**src/rtl/evha_dmem_ptw_arb.sv**
```systemverilog
// Arbitrates LSU and page-table-walker accesses onto one DMEM port; PTW has priority, one transaction in flight.
// Request reaches DMEM the cycle after capture; the response is routed combinationally to the owner, with an error returned on timeout.
module evha_dmem_ptw_arb #(
  parameter int XLEN   = 64,
  parameter int TO_CYC = 255
) (
  input  logic            clk,
  input  logic            rst,
  input  logic            lsu_req_i,
  input  logic            lsu_cmd_i,
  input  logic [1:0]      lsu_width_i,
  input  logic [XLEN-1:0] lsu_addr_i,
  input  logic [XLEN-1:0] lsu_wdata_i,
  output logic            lsu_req_ack_o,
  output logic [XLEN-1:0] lsu_rdata_o,
  output logic [1:0]      lsu_resp_o,
  input  logic            ptw_req_i,
  input  logic            ptw_cmd_i,
  input  logic [XLEN-1:0] ptw_addr_i,
  output logic            ptw_rdy_o,
  output logic [XLEN-1:0] ptw_ldata_o,
  output logic            ptw_exc_o,
  output logic            dmem_req_o,
  output logic            dmem_cmd_o,
  output logic [1:0]      dmem_width_o,
  output logic [XLEN-1:0] dmem_addr_o,
  output logic [XLEN-1:0] dmem_wdata_o,
  input  logic            dmem_req_ack_i,
  input  logic [XLEN-1:0] dmem_rdata_i,
  input  logic [1:0]      dmem_resp_i
);

  typedef enum logic [1:0] {IDLE, REQ, RESP} state_t;

  localparam logic [7:0] TO_VAL = 8'(TO_CYC);

  state_t            state, state_nxt;
  logic              owner, owner_nxt;
  logic [7:0]        cnt, cnt_nxt;
  logic              cap_cmd, cap_cmd_nxt;
  logic [1:0]        cap_width, cap_width_nxt;
  logic [XLEN-1:0]   cap_addr, cap_addr_nxt;
  logic [XLEN-1:0]   cap_wdata, cap_wdata_nxt;
  logic [1:0]        resp_eff;

  always_ff @(posedge clk) begin
    if (rst) begin
      state     <= IDLE;
      owner     <= 1'b0;
      cnt       <= '0;
      cap_cmd   <= 1'b0;
      cap_width <= '0;
      cap_addr  <= '0;
      cap_wdata <= '0;
    end else begin
      state     <= state_nxt;
      owner     <= owner_nxt;
      cnt       <= cnt_nxt;
      cap_cmd   <= cap_cmd_nxt;
      cap_width <= cap_width_nxt;
      cap_addr  <= cap_addr_nxt;
      cap_wdata <= cap_wdata_nxt;
    end
  end

  // Reserved encoding 11 is folded into error.
  assign resp_eff = (dmem_resp_i == 2'b11) ? 2'b10 : dmem_resp_i;

  always_comb begin
    state_nxt     = state;
    owner_nxt     = owner;
    cnt_nxt       = cnt;
    cap_cmd_nxt   = cap_cmd;
    cap_width_nxt = cap_width;
    cap_addr_nxt  = cap_addr;
    cap_wdata_nxt = cap_wdata;
    lsu_req_ack_o = 1'b0;
    lsu_rdata_o   = '0;
    lsu_resp_o    = 2'b00;
    ptw_rdy_o     = 1'b0;
    ptw_ldata_o   = '0;
    ptw_exc_o     = 1'b0;
    dmem_req_o    = 1'b0;
    dmem_cmd_o    = 1'b0;
    dmem_width_o  = 2'b00;
    dmem_addr_o   = '0;
    dmem_wdata_o  = '0;

    case (state)
      IDLE: begin
        if (ptw_req_i) begin
          cap_cmd_nxt   = ptw_cmd_i;
          cap_width_nxt = 2'b11;
          cap_addr_nxt  = ptw_addr_i;
          cap_wdata_nxt = '0;
          owner_nxt     = 1'b1;
          state_nxt     = REQ;
        end else if (lsu_req_i) begin
          cap_cmd_nxt   = lsu_cmd_i;
          cap_width_nxt = lsu_width_i;
          cap_addr_nxt  = lsu_addr_i;
          cap_wdata_nxt = lsu_wdata_i;
          owner_nxt     = 1'b0;
          lsu_req_ack_o = 1'b1;
          state_nxt     = REQ;
        end
      end
      REQ: begin
        dmem_req_o   = 1'b1;
        dmem_cmd_o   = cap_cmd;
        dmem_width_o = cap_width;
        dmem_addr_o  = cap_addr;
        dmem_wdata_o = cap_wdata;
        if (dmem_req_ack_i) begin
          cnt_nxt   = '0;
          state_nxt = RESP;
        end
      end
      RESP: begin
        if (resp_eff != 2'b00) begin
          if (owner) begin
            ptw_rdy_o   = 1'b1;
            ptw_ldata_o = dmem_rdata_i;
            ptw_exc_o   = (resp_eff == 2'b10);
          end else begin
            lsu_resp_o  = resp_eff;
            lsu_rdata_o = dmem_rdata_i;
          end
          state_nxt = IDLE;
        end else if (cnt == TO_VAL) begin
          if (owner) begin
            ptw_rdy_o = 1'b1;
            ptw_exc_o = 1'b1;
          end else begin
            lsu_resp_o = 2'b10;
          end
          state_nxt = IDLE;
        end else begin
          cnt_nxt = cnt + 8'd1;
        end
      end
      default: state_nxt = IDLE;
    endcase

    // A reset cycle abandons whatever is in flight: nothing is acked or delivered.
    if (rst) begin
      lsu_req_ack_o = 1'b0;
      lsu_rdata_o   = '0;
      lsu_resp_o    = 2'b00;
      ptw_rdy_o     = 1'b0;
      ptw_ldata_o   = '0;
      ptw_exc_o     = 1'b0;
      dmem_req_o    = 1'b0;
      dmem_cmd_o    = 1'b0;
      dmem_width_o  = 2'b00;
      dmem_addr_o   = '0;
      dmem_wdata_o  = '0;
    end
  end

endmodule

```
**config.mk**
```make
export PLATFORM = asap7
export DESIGN_NAME = evha_dmem_ptw_arb
export DESIGN_NICKNAME = d
export VERILOG_FILES = /design/src/rtl/evha_dmem_ptw_arb.sv
export SDC_FILE = /design/constraint.sdc
export NUM_CORES = 1
export LEC_CHECK = 0
export BUFFER_PORTS_ARGS = -buffer_cell BUFx3_ASAP7_75t_R
export CORE_ASPECT_RATIO = 1.4
export CORE_MARGIN = 1
export CORE_UTILIZATION = 42
export CORNER = TC
export CTS_BUF_LIST = BUFx8_ASAP7_75t_R BUFx16f_ASAP7_75t_R
export DETAILED_ROUTE_END_ITERATION = 7
export PLACE_DENSITY = 0.79
export REMOVE_ABC_BUFFERS = 1
export SYNTH_ARGS = -nofsm -noshare
export SYNTH_HDL_FRONTEND = slang
export SYNTH_SLANG_ARGS = --single-unit
```
**constraint.sdc**
```tcl
# times in ps, capacitances in fF
create_clock -name clk -period 228 [get_ports clk]
set_input_delay 11.4 -clock clk [delete_from_list [all_inputs] [get_ports clk]]
set_output_delay 11.4 -clock clk [all_outputs]
set_load 5 [all_outputs]
```
==> results of run 1 <==
## per-layer routing
layer  routed length, um  GRT usage  share of wire  up-vias
M1                     -          -              -     5209
M2                  1310      0.255           0.28     6843
M3                  2340      0.317           0.51     1029
M4                   671     0.0812           0.15      278
M5                   284     0.0594          0.062        2
M6                     0          0              0        2
M7                     0          0              0        -
## layout by cell type, fill, tap and decap left out, drive strengths merged, types with 3 or more instances in the layout
| cell type | Yosys | final |
|---|---|---|
| NAND2 | 71 | 71 |
| DFFHQN | 142 | 142 |
| AND3 | 133 | 133 |
| AO21 | 67 | 67 |
| AO22 | 64 | 64 |
| OA222 | 5 | 5 |
| NOR2 | 139 | 139 |
| AND2 | 140 | 140 |
| OR3 | 6 | 6 |
| INV | 85 | 97 |
| OA21 | 4 | 4 |
| OR4 | 3 | 3 |
| BUF | 101 | 977 |
| OA211 | 66 | 66 |
## state kept, by name (all words and copies together) (netlist names)
register	flops
cap_wdata	64
state	2
cnt	8
cap_width	2
owner	1
cap_cmd	1
cap_addr	64
## report_power, final
part | switching, mW | internal (mW) | total [mW]
Combinational | 0.285 | 0.375 | 0.660
Sequential | 0.0513 | 0.822 | 0.873
Clock | 0.361 | 0.563 | 0.924
## stage by stage
stage / setup slack (ps) / instances / power [mW] / TNS [ps]
2_1_floorplan: -608 / 937 / 1.21 / -160122
3_3_place_gp: -20.0 / 1689 / 1.39 / -4202
3_5_place_dp: -19.8 / 1689 / 1.40 / -4637
4_1_cts: -99.2 / 2057 / 2.43 / -26321
5_1_grt: -113 / 2075 / 2.51 / -31576
6_report: -101 / 2075 / 2.46 / -27312
## cells by family after synthesis
logic type,Yosys count,synth area share
buf+inv,186,0.0966
simple gates,494,0.358
compound gates,216,0.203
flops,142,0.342
## timing repair
item | in CTS | in global routing
cloned | 5 | 4
hold buffers | 330 | 7
endpoints found under the setup margin | 402 | 404
setup buffers | 1 | 7
gates resized for setup | 49 | 75
pin swaps | 2 | 1
hold endpoints to repair | 142 | 4
## how the worst max path moves through the flow
stage / slack (ps) / depth (start not counted) / end
after detailed placement: -20 / 6 / dmem_wdata_o[3]
final: -101 / 8 / lsu_rdata_o[19]
after global routing: -113 / 6 / dmem_addr_o[15]
after global placement: -20 / 6 / dmem_wdata_o[9]
after floorplan: -608 / 3 / dmem_addr_o[0]
after CTS: -99 / 6 / dmem_addr_o[9]
## worst reg2reg max path: cells and delay by family, from the launching register on
family / cells / stage delay [ps]
simple gates: 3 / 86
buf+inv: 2 / 52
compound gates: 1 / 53
flops: 1 / 53
## cell type report
| cell class | instances | area share |
|---|---|---|
| multi-input combinational | 710 | 0.330 |
| inverter | 85 | 0.0179 |
| sequential | 142 | 0.197 |
| timing repair buffer | 958 | 0.401 |
| clock buffer | 19 | 0.0276 |
| tap | 148 | 0.0205 |
| clock inverter | 13 | 0.00596 |
==> impl_metrics.tcl, run 1 <==
set metrics [dict create \
    status "complete, but fails checks" \
    violations "max-slew violations, negative setup slack" \
    path_class "reg -> out" \
    grt_pass1_vias 13200 \
    core_area_sq_um 286 \
    synth_flop_cell "DFFHQNx1" \
    holdCritPathClass "in -> reg" \
    tightest_slew_ps 393 \
    fin_crit_sh 1.44 \
    drv_slew 58 \
    critPathSlowestCell "DFFHQNx1" \
    synth-seq-cells 142 \
    postSynthCellCount 1038 \
    max_freq_mhz 3040 \
    crit_fanout 8 \
    syn2layout_area_growth_pct 74.0 \
    num_vias 13400 \
    r2r_setup_slack_ps -30 \
    clk_root_buffer_cell "BUFx8" \
    design.die.area_sq_um 361 \
    cts_tree "done" \
    drc 0 \
    max_stage_delay_ps 52 \
    drtIter0Drc 260 \
    r2r_start "state[1]$_SDFFE_PP0P_" \
    diodes 0 \
    regArea_sq_um 41.4 \
    avgSynthCellArea_sq_um 0.117 \
    grtUsageTotal 0.146 \
    ys_types 27 \
    cp_common_cell "BUFx3" \
    initial_core_util 0.423 \
    placed_area_sq_um 172 \
    post-dp-hpwl_mm 3.01 \
    routed_via_density 6.44 \
    worst_ir_drop_vdd_uv 6300 \
    fin_nets 2181 \
    ioPinCount 532 \
    whs_ps 4.29 \
    firstDrtPassIters 4 \
    path_buf_inv 5 \
    r2r_cells 6 \
    utilization 0.736 \
    clockBufferDepth 2 \
    die_w_um 16.3 \
    end_kind "output port" \
    max_cap_viol_count 0 \
    die_y_um 22.1 \
    synth-async-reset-ratio 0 \
    multi_input_area_sq_um 69.5 \
    yosys_warnings 1 \
    ant_nets 0 \
    finalWorstPathRequiredPeriod_ps 329 \
    cp_data_required_time_ps 217 \
    cp-start-kind "flip-flop" \
    hold_viol 0 \
    cts_buffers 17 \
    min_path_cells 5 \
    crit_start "state[1]$_SDFFE_PP0P_" \
    yosys-top-cells-area "DFFHQNx1 34%, AND2x2 10%, NOR2x1 10%, AND3x1 9.5%, AO22x1 6.9%" \
    grt_pass1_wl_mm 6.70 \
    n_fill_cell 1213 \
    routedWlPerCell_um 2.22 \
    p_per_area_nw_per_um2 11700 \
    drive_above_1_share 0.642 \
    skew_ps 5.89 \
    yosys.area.top_type "DFFHQNx1" \
    synth_most_common_cell "DFFHQNx1" \
    p_leak_nw 236 \
    synth_area_sq_um 121 \
    hold_start "lsu_wdata_i[43]" \
    netlist_top_cells_count "142 x DFFHQNx1, 140 x AND2x2, 139 x NOR2x1, 132 x AND3x1, 85 x INVx1" \
    setup_viol 403 \
    maxSlewHeadroom -0.230 \
    clkLatencyLatePin_ps 79 \
    worstPathCellList "BUFx3 -> INVx2 -> AND3x2 -> AND2x4 -> BUFx3 -> BUFx6f -> AND3x1 -> BUFx3" \
    fin_area_sq_um 211 \
    arrival_ps 318 \
    hold_end "cap_wdata[43]$_SDFFE_PP0P_" \
    num_rows 74 \
    grt_max_degree 133 \
    portBuffers 531 \
    rsz0062_at_grt "true" \
    clkSlewWorstSetupHoldPaths_ps 14 \
    htreeDepth 4 \
    yosys.area.top_type_share 0.342 \
    yosysSeqAreaShare 0.342 \
    cp_top_family "buffers and inverters" \
    timing.final.ws_setup_ps -101 \
    r2r-end "cap_wdata[8]$_SDFFE_PP0P_" \
    wirelength_mm 4.61 \
    overflow 0 \
    cts_sinks 142 \
    place.gp.congestion 0.571 \
]
Note: power is estimated with default switching activity, not from simulation.
==> run 2, diff against run 1 <==
- CTS_BUF_LIST: BUFx8_ASAP7_75t_R BUFx16f_ASAP7_75t_R -> not set
==> impl_metrics.tcl, run 2 (synthesized netlist as in run 1, its figures left out) <==
set metrics [dict create \
    status "complete, but fails checks" \
    violations "negative setup slack" \
    die_y_um 22.1 \
    wirelength_mm 5.11 \
    multi_input_area_sq_um 70.9 \
    fin_nets 2252 \
    p_leak_nw 246 \
    layout_commonest_cell "BUFx3" \
    grt_pass1_wl_mm 7.06 \
    n_fill_cell 1144 \
    setup_viol 402 \
    cts_sinks 142 \
    worstPathCellList "BUFx3 -> OR3x2 -> BUFx6f -> BUFx12f -> NOR2x1 -> BUFx3" \
    crit_fanout 12 \
    path_buf_inv 4 \
    drv_slew 0 \
    timing.final.ws_setup_ps -115 \
    whs_ps 5.70 \
    design.die.area_sq_um 361 \
    arrival_ps 332 \
    ioPinCount 532 \
    core_area_sq_um 286 \
    place.gp.congestion 0.571 \
    cp_common_cell "BUFx3" \
    regArea_sq_um 41.4 \
    grt_max_degree 133 \
    clkLatencyLatePin_ps 87 \
    initial_core_util 0.423 \
    cts_tree "done" \
    diodes 0 \
    clk_root_buffer_cell "BUFx4" \
    clkSlewWorstSetupHoldPaths_ps 16 \
    firstDrtPassIters 5 \
    drc 0 \
    cts_buffers 17 \
    end_kind "output port" \
    routedWlPerCell_um 2.38 \
    worst_ir_drop_vdd_uv 5550 \
    p_per_area_nw_per_um2 10800 \
    num_vias 14100 \
    portBuffers 531 \
    ant_nets 0 \
    holdCritPathClass "in -> reg" \
    fin_crit_sh 1.51 \
    htreeDepth 4 \
    cp_top_family "buffers and inverters" \
    grt_pass1_vias 13600 \
    cp_data_required_time_ps 217 \
    num_rows 74 \
    post-dp-hpwl_mm 3.01 \
    critPathSlowestCell "DFFHQNx1" \
    grtUsageTotal 0.155 \
    overflow 0 \
    skew_ps 5.90 \
    drtIter0Drc 208 \
    finalWorstPathRequiredPeriod_ps 343 \
    die_w_um 16.3 \
    max_freq_mhz 2910 \
    path_class "reg -> out" \
    rsz0062_at_grt "true" \
    clockBufferDepth 2 \
    cp-start-kind "flip-flop" \
    drive_above_1_share 0.668 \
    final_cell_mix "514 x BUFx3, 410 x BUFx2, 142 x DFFHQNx1" \
    largestRegisters "cap_addr (64), cap_wdata (64), cnt (8)" \
    routed_via_density 6.56 \
    syn2layout_area_growth_pct 80.0 \
    max_cap_viol_count 0 \
    max_stage_delay_ps 65 \
    layout.cells.non_filler 2146 \
    tightest_slew_ps 172 \
    hold_viol 0 \
    place_inst 1689 \
    maxSlewHeadroom 0.462 \
]
[run 2: timing repair]
action,CTS,global route
pin swaps,3,1
cloned,6,3
setup buffers,2,6
setup endpoints to repair,402,404
hold buffers,347,61
gates resized for setup,183,24
endpoints found under the hold margin,142,61
[run 2: path summary, 6_finish.rpt]
kind                                end  cells after the start  slack, ps                       from
min           cap_addr[17]$_SDFFE_PP0P_                      5          6             ptw_addr_i[17]
max reg2reg  cap_wdata[52]$_SDFFE_PP0P_                      6        -37      state[1]$_SDFFE_PP0P_
max                     dmem_addr_o[49]                      6       -115      state[0]$_SDFFE_PP0P_
min reg2reg   cap_width[0]$_SDFFE_PP0P_                      2         77  cap_width[0]$_SDFFE_PP0P_
[run 2: stage by stage]
stage / setup slack [ps] / setup TNS, ps / power [mW] / area (sq um) / utilization
after CTS: -109 / -29125 / 2.31 / 211 / 0.740
after floorplan: -608 / -160122 / 1.21 / 113 / -
after global routing: -131 / -35616 / 2.40 / 218 / 0.762
final: -115 / -30425 / 2.36 / 218 / 0.762
after detailed placement: -19.8 / -4637 / 1.40 / 172 / 0.602
after global placement: -20.0 / -4202 / 1.39 / 172 / 0.602
[run 2: per-layer routing]
layer  GRT usage  share of wire  vias to the layer above  wire (um)
M1             -              -                     5351          -
M2         0.268           0.28                     7241       1420
M3         0.341           0.52                     1183       2660
M4        0.0820           0.14                      299        704
M5        0.0636          0.065                        0        330
M6             0              0                        0          0
M7             0              0                        -          0
[run 2: worst min-delay path: cells and delay by family]
kind                   cells  cell delay [ps]
AND/OR/NAND/NOR            1               17
AO/OA/AOI/OAI              2               46
buffers and inverters      2               30
[run 2: layout make-up]
type	instances	share of cell area
well taps	148	0.0198
multi-input cells	710	0.326
flip-flops and latches	142	0.190
clock buffers	24	0.0221
inverters	85	0.0174
repair buffers	1029	0.420
clock inverters	8	0.00449
[run 2: power breakdown]
| group | leakage, nW | total [mW] | switching [mW] | internal [mW] |
|---|---|---|---|---|
| sequential | 31.8 | 0.876 | 0.0584 | 0.818 |
| combinational | 206 | 0.703 | 0.306 | 0.397 |
| clock | 8.11 | 0.781 | 0.326 | 0.455 |
| total | 246 | 2.36 | 0.690 | 1.67 |
==> run 3, diff against run 2 <==
- ABC_AREA: not set -> 1
- CORE_UTILIZATION: 42 -> 43
- PLACE_DENSITY: 0.79 -> 0.8
==> impl_metrics.tcl, run 3 <==
set metrics [dict create \
    diodes 0 \
    grt_pass1_wl_mm 7.45 \
    overflow 0 \
    die_w_um 16.4 \
    synth_comb_area_leader "simple AND/OR/NAND/NOR gates" \
    yosys-top-cells-area "DFFHQNx1 33%, AND3x1 14%, OA21x2 11%, NOR2x1 10%, AO22x2 7.0%" \
    synth-compound-area-share 0.251 \
    multi_input_area_sq_um 74.2 \
    design.die.area_sq_um 362 \
    place_inst 1688 \
    portBuffers 531 \
    p_per_area_nw_per_um2 11600 \
    skew_ps 5.92 \
    netlist_top_cells_count "199 x AND3x1, 148 x NOR2x1, 142 x DFFHQNx1, 135 x OA21x2, 87 x INVx1" \
    drtIter0Drc 395 \
    fin_area_sq_um 234 \
    post-dp-hpwl_mm 3.06 \
    die_y_um 22.1 \
    arrival_ps 315 \
    maxSlewHeadroom 0.255 \
    htreeDepth 4 \
    pre_cts_slack_ps -16.0 \
    timing.final.ws_setup_ps -97.9 \
    synth-seq-cells 142 \
    critPathSlowestCell "DFFHQNx1" \
    power_switching_share 0.318 \
    path_class "reg -> out" \
    synthAdderAreaFrac 0 \
    num_rows 74 \
    violations "negative hold slack, negative setup slack" \
    drive_above_1_share 0.718 \
    clk_root_buffer_cell "BUFx4" \
    synth_xor_area_frac 0 \
    p_int_mw 1.85 \
    synth_most_common_cell "AND3x1" \
    setup_tns_ps -27846 \
    wirelength_mm 6.33 \
    grt_pass1_vias 13700 \
    num_vias 16100 \
    routed_via_density 7.03 \
    place.gp.congestion 0.615 \
    synthSimpleGateAreaFrac 0.310 \
    cp-start-kind "flip-flop" \
    largestRegisters "cap_addr (64), cap_wdata (64), cnt (8)" \
    p_leak_nw 270 \
    yosys.area.top_type_share 0.333 \
    synth_flop_cell "DFFHQNx1" \
    firstDrtPassIters 4 \
    hold_viol 1 \
    grtUsageTotal 0.164 \
    n_fill_cell 1010 \
    clkSlewWorstSetupHoldPaths_ps 16 \
    max_stage_delay_ps 62 \
    p_switching_mw 0.862 \
    clockBufferDepth 2 \
    routedWlPerCell_um 2.76 \
    postSynthCellCount 1063 \
    ant_nets 0 \
    placed_area_sq_um 172 \
    regArea_sq_um 41.4 \
    synth_area_sq_um 124 \
    fin_nets 2400 \
    cts_tree "done" \
    clkPwrFrac 0.286 \
    p_seq_frac 0.329 \
    final_cell_mix "530 x BUFx2, 494 x BUFx3, 193 x AND3x1" \
    finalWorstPathRequiredPeriod_ps 326 \
    cts_sinks 142 \
    yosys.area.top_type "DFFHQNx1" \
    grt_max_degree 112 \
    cp_data_required_time_ps 217 \
    status "complete, but fails checks" \
    tightest_slew_ps 238 \
    max_freq_mhz 3070 \
    layout_commonest_cell "BUFx2" \
    syn2layout_area_growth_pct 88.1 \
    comb_power_share 0.385 \
    max_cap_viol_count 0 \
    layout.cells.non_filler 2293 \
    synth-async-reset-ratio 0 \
    crit_fanout 9 \
    cts_buffers 17 \
    end_kind "output port" \
    core_area_sq_um 286 \
    holdCritPathClass "in -> reg" \
    setup_viol 407 \
    fin_crit_sh 1.43 \
    avgSynthCellArea_sq_um 0.117 \
    initial_core_util 0.435 \
    clkLatencyLatePin_ps 87 \
    r2r_setup_slack_ps -56 \
    yosysSeqAreaShare 0.333 \
    worstPathCellList "INVx2 -> AND3x4 -> NAND2x2 -> INVx3 -> BUFx12f -> AND3x1 -> BUFx3" \
    worst_ir_drop_vdd_uv 5590 \
    ys_types 25 \
    drv_slew 0 \
    ioPinCount 532 \
    whs_ps -1.07 \
    yosys_warnings 1 \
    rsz0062_at_grt "true" \
    drc 0 \
]
-- run 3: changes by cell type after synthesis, sizes merged, moves of 6 or more --
cell and delta:
AOI21 +15, OA21 +131, OA211 -65, INV +6
NAND2 -59, AND3 +66, NOR2 +11, AND2 -65
-- run 3: final timing paths --
kind	start	end	cells after the start
worst max register to register	state[0]$_SDFFE_PP0P_	cap_wdata[11]$_SDFFE_PP0P_	8
worst min-delay path	rst	owner$_SDFFE_PP0P_	4
worst min register to register	cnt[7]$_SDFFE_PP0P_	cnt[7]$_SDFFE_PP0P_	1
worst max-delay path	state[1]$_SDFFE_PP0P_	lsu_rdata_o[9]	7
-- run 3: area by class of cell --
type | instances | area share
timing repair buffer | 1153 | 0.443
multi-input combinational | 724 | 0.317
sequential | 142 | 0.177
clock buffer | 23 | 0.0199
tap | 148 | 0.0185
inverter | 91 | 0.0183
clock inverter | 8 | 0.00430
timing repair inverter | 4 | 0.00143
-- run 3: cells by family (layout without fill, tap and decap cells) --
logic type      Yosys count  after routing
flops                   142            142
compound gates          286            286
buf+inv                 197           1279
simple gates            438            438
-- run 3: stage by stage --
step	hold slack [ps]	total power, mW	util
global route	-0.501	2.75	0.818
detailed placement	29.8	1.61	0.603
finish	-1.07	2.71	0.818
global placement	29.3	1.61	0.603
floorplan	6.11	1.35	-
CTS	-24.2	2.53	0.750
-- run 3: metal layers --
metal	up-vias	routed length (um)	share of wire	GRT usage
M6	4	1	0.00016	0.00332
M4	463	940	0.15	0.0769
M7	-	3	0.00047	0
M2	8141	1680	0.27	0.317
M3	1814	3160	0.50	0.330
M5	4	537	0.085	0.0790
M1	5693	-	-	-
-- run 3: critical path: cells and delay by family, from the launching register on --
family                 cells  cell delay [ps]
flip-flops                 1               62
AND/OR/NAND/NOR            3               77
buffers and inverters      4               84
-- run 3: power by group through the flow --
stage	Combinational, mW	Clock, mW	Sequential, mW
after floorplan	0.449	0	0.901
after global placement	0.703	0	0.904
after detailed placement	0.708	0	0.905
after CTS	0.885	0.763	0.886
after global routing	1.06	0.795	0.893
final	1.04	0.775	0.892
-- run 3: repair_timing --
action	4_1_cts	5_1_grt
hold endpoints to repair	140	124
pin swaps	34	15
resized for setup	207	101
setup buffers	10	13
hold buffers	349	181
setup endpoints to repair	397	407
cloned	12	13
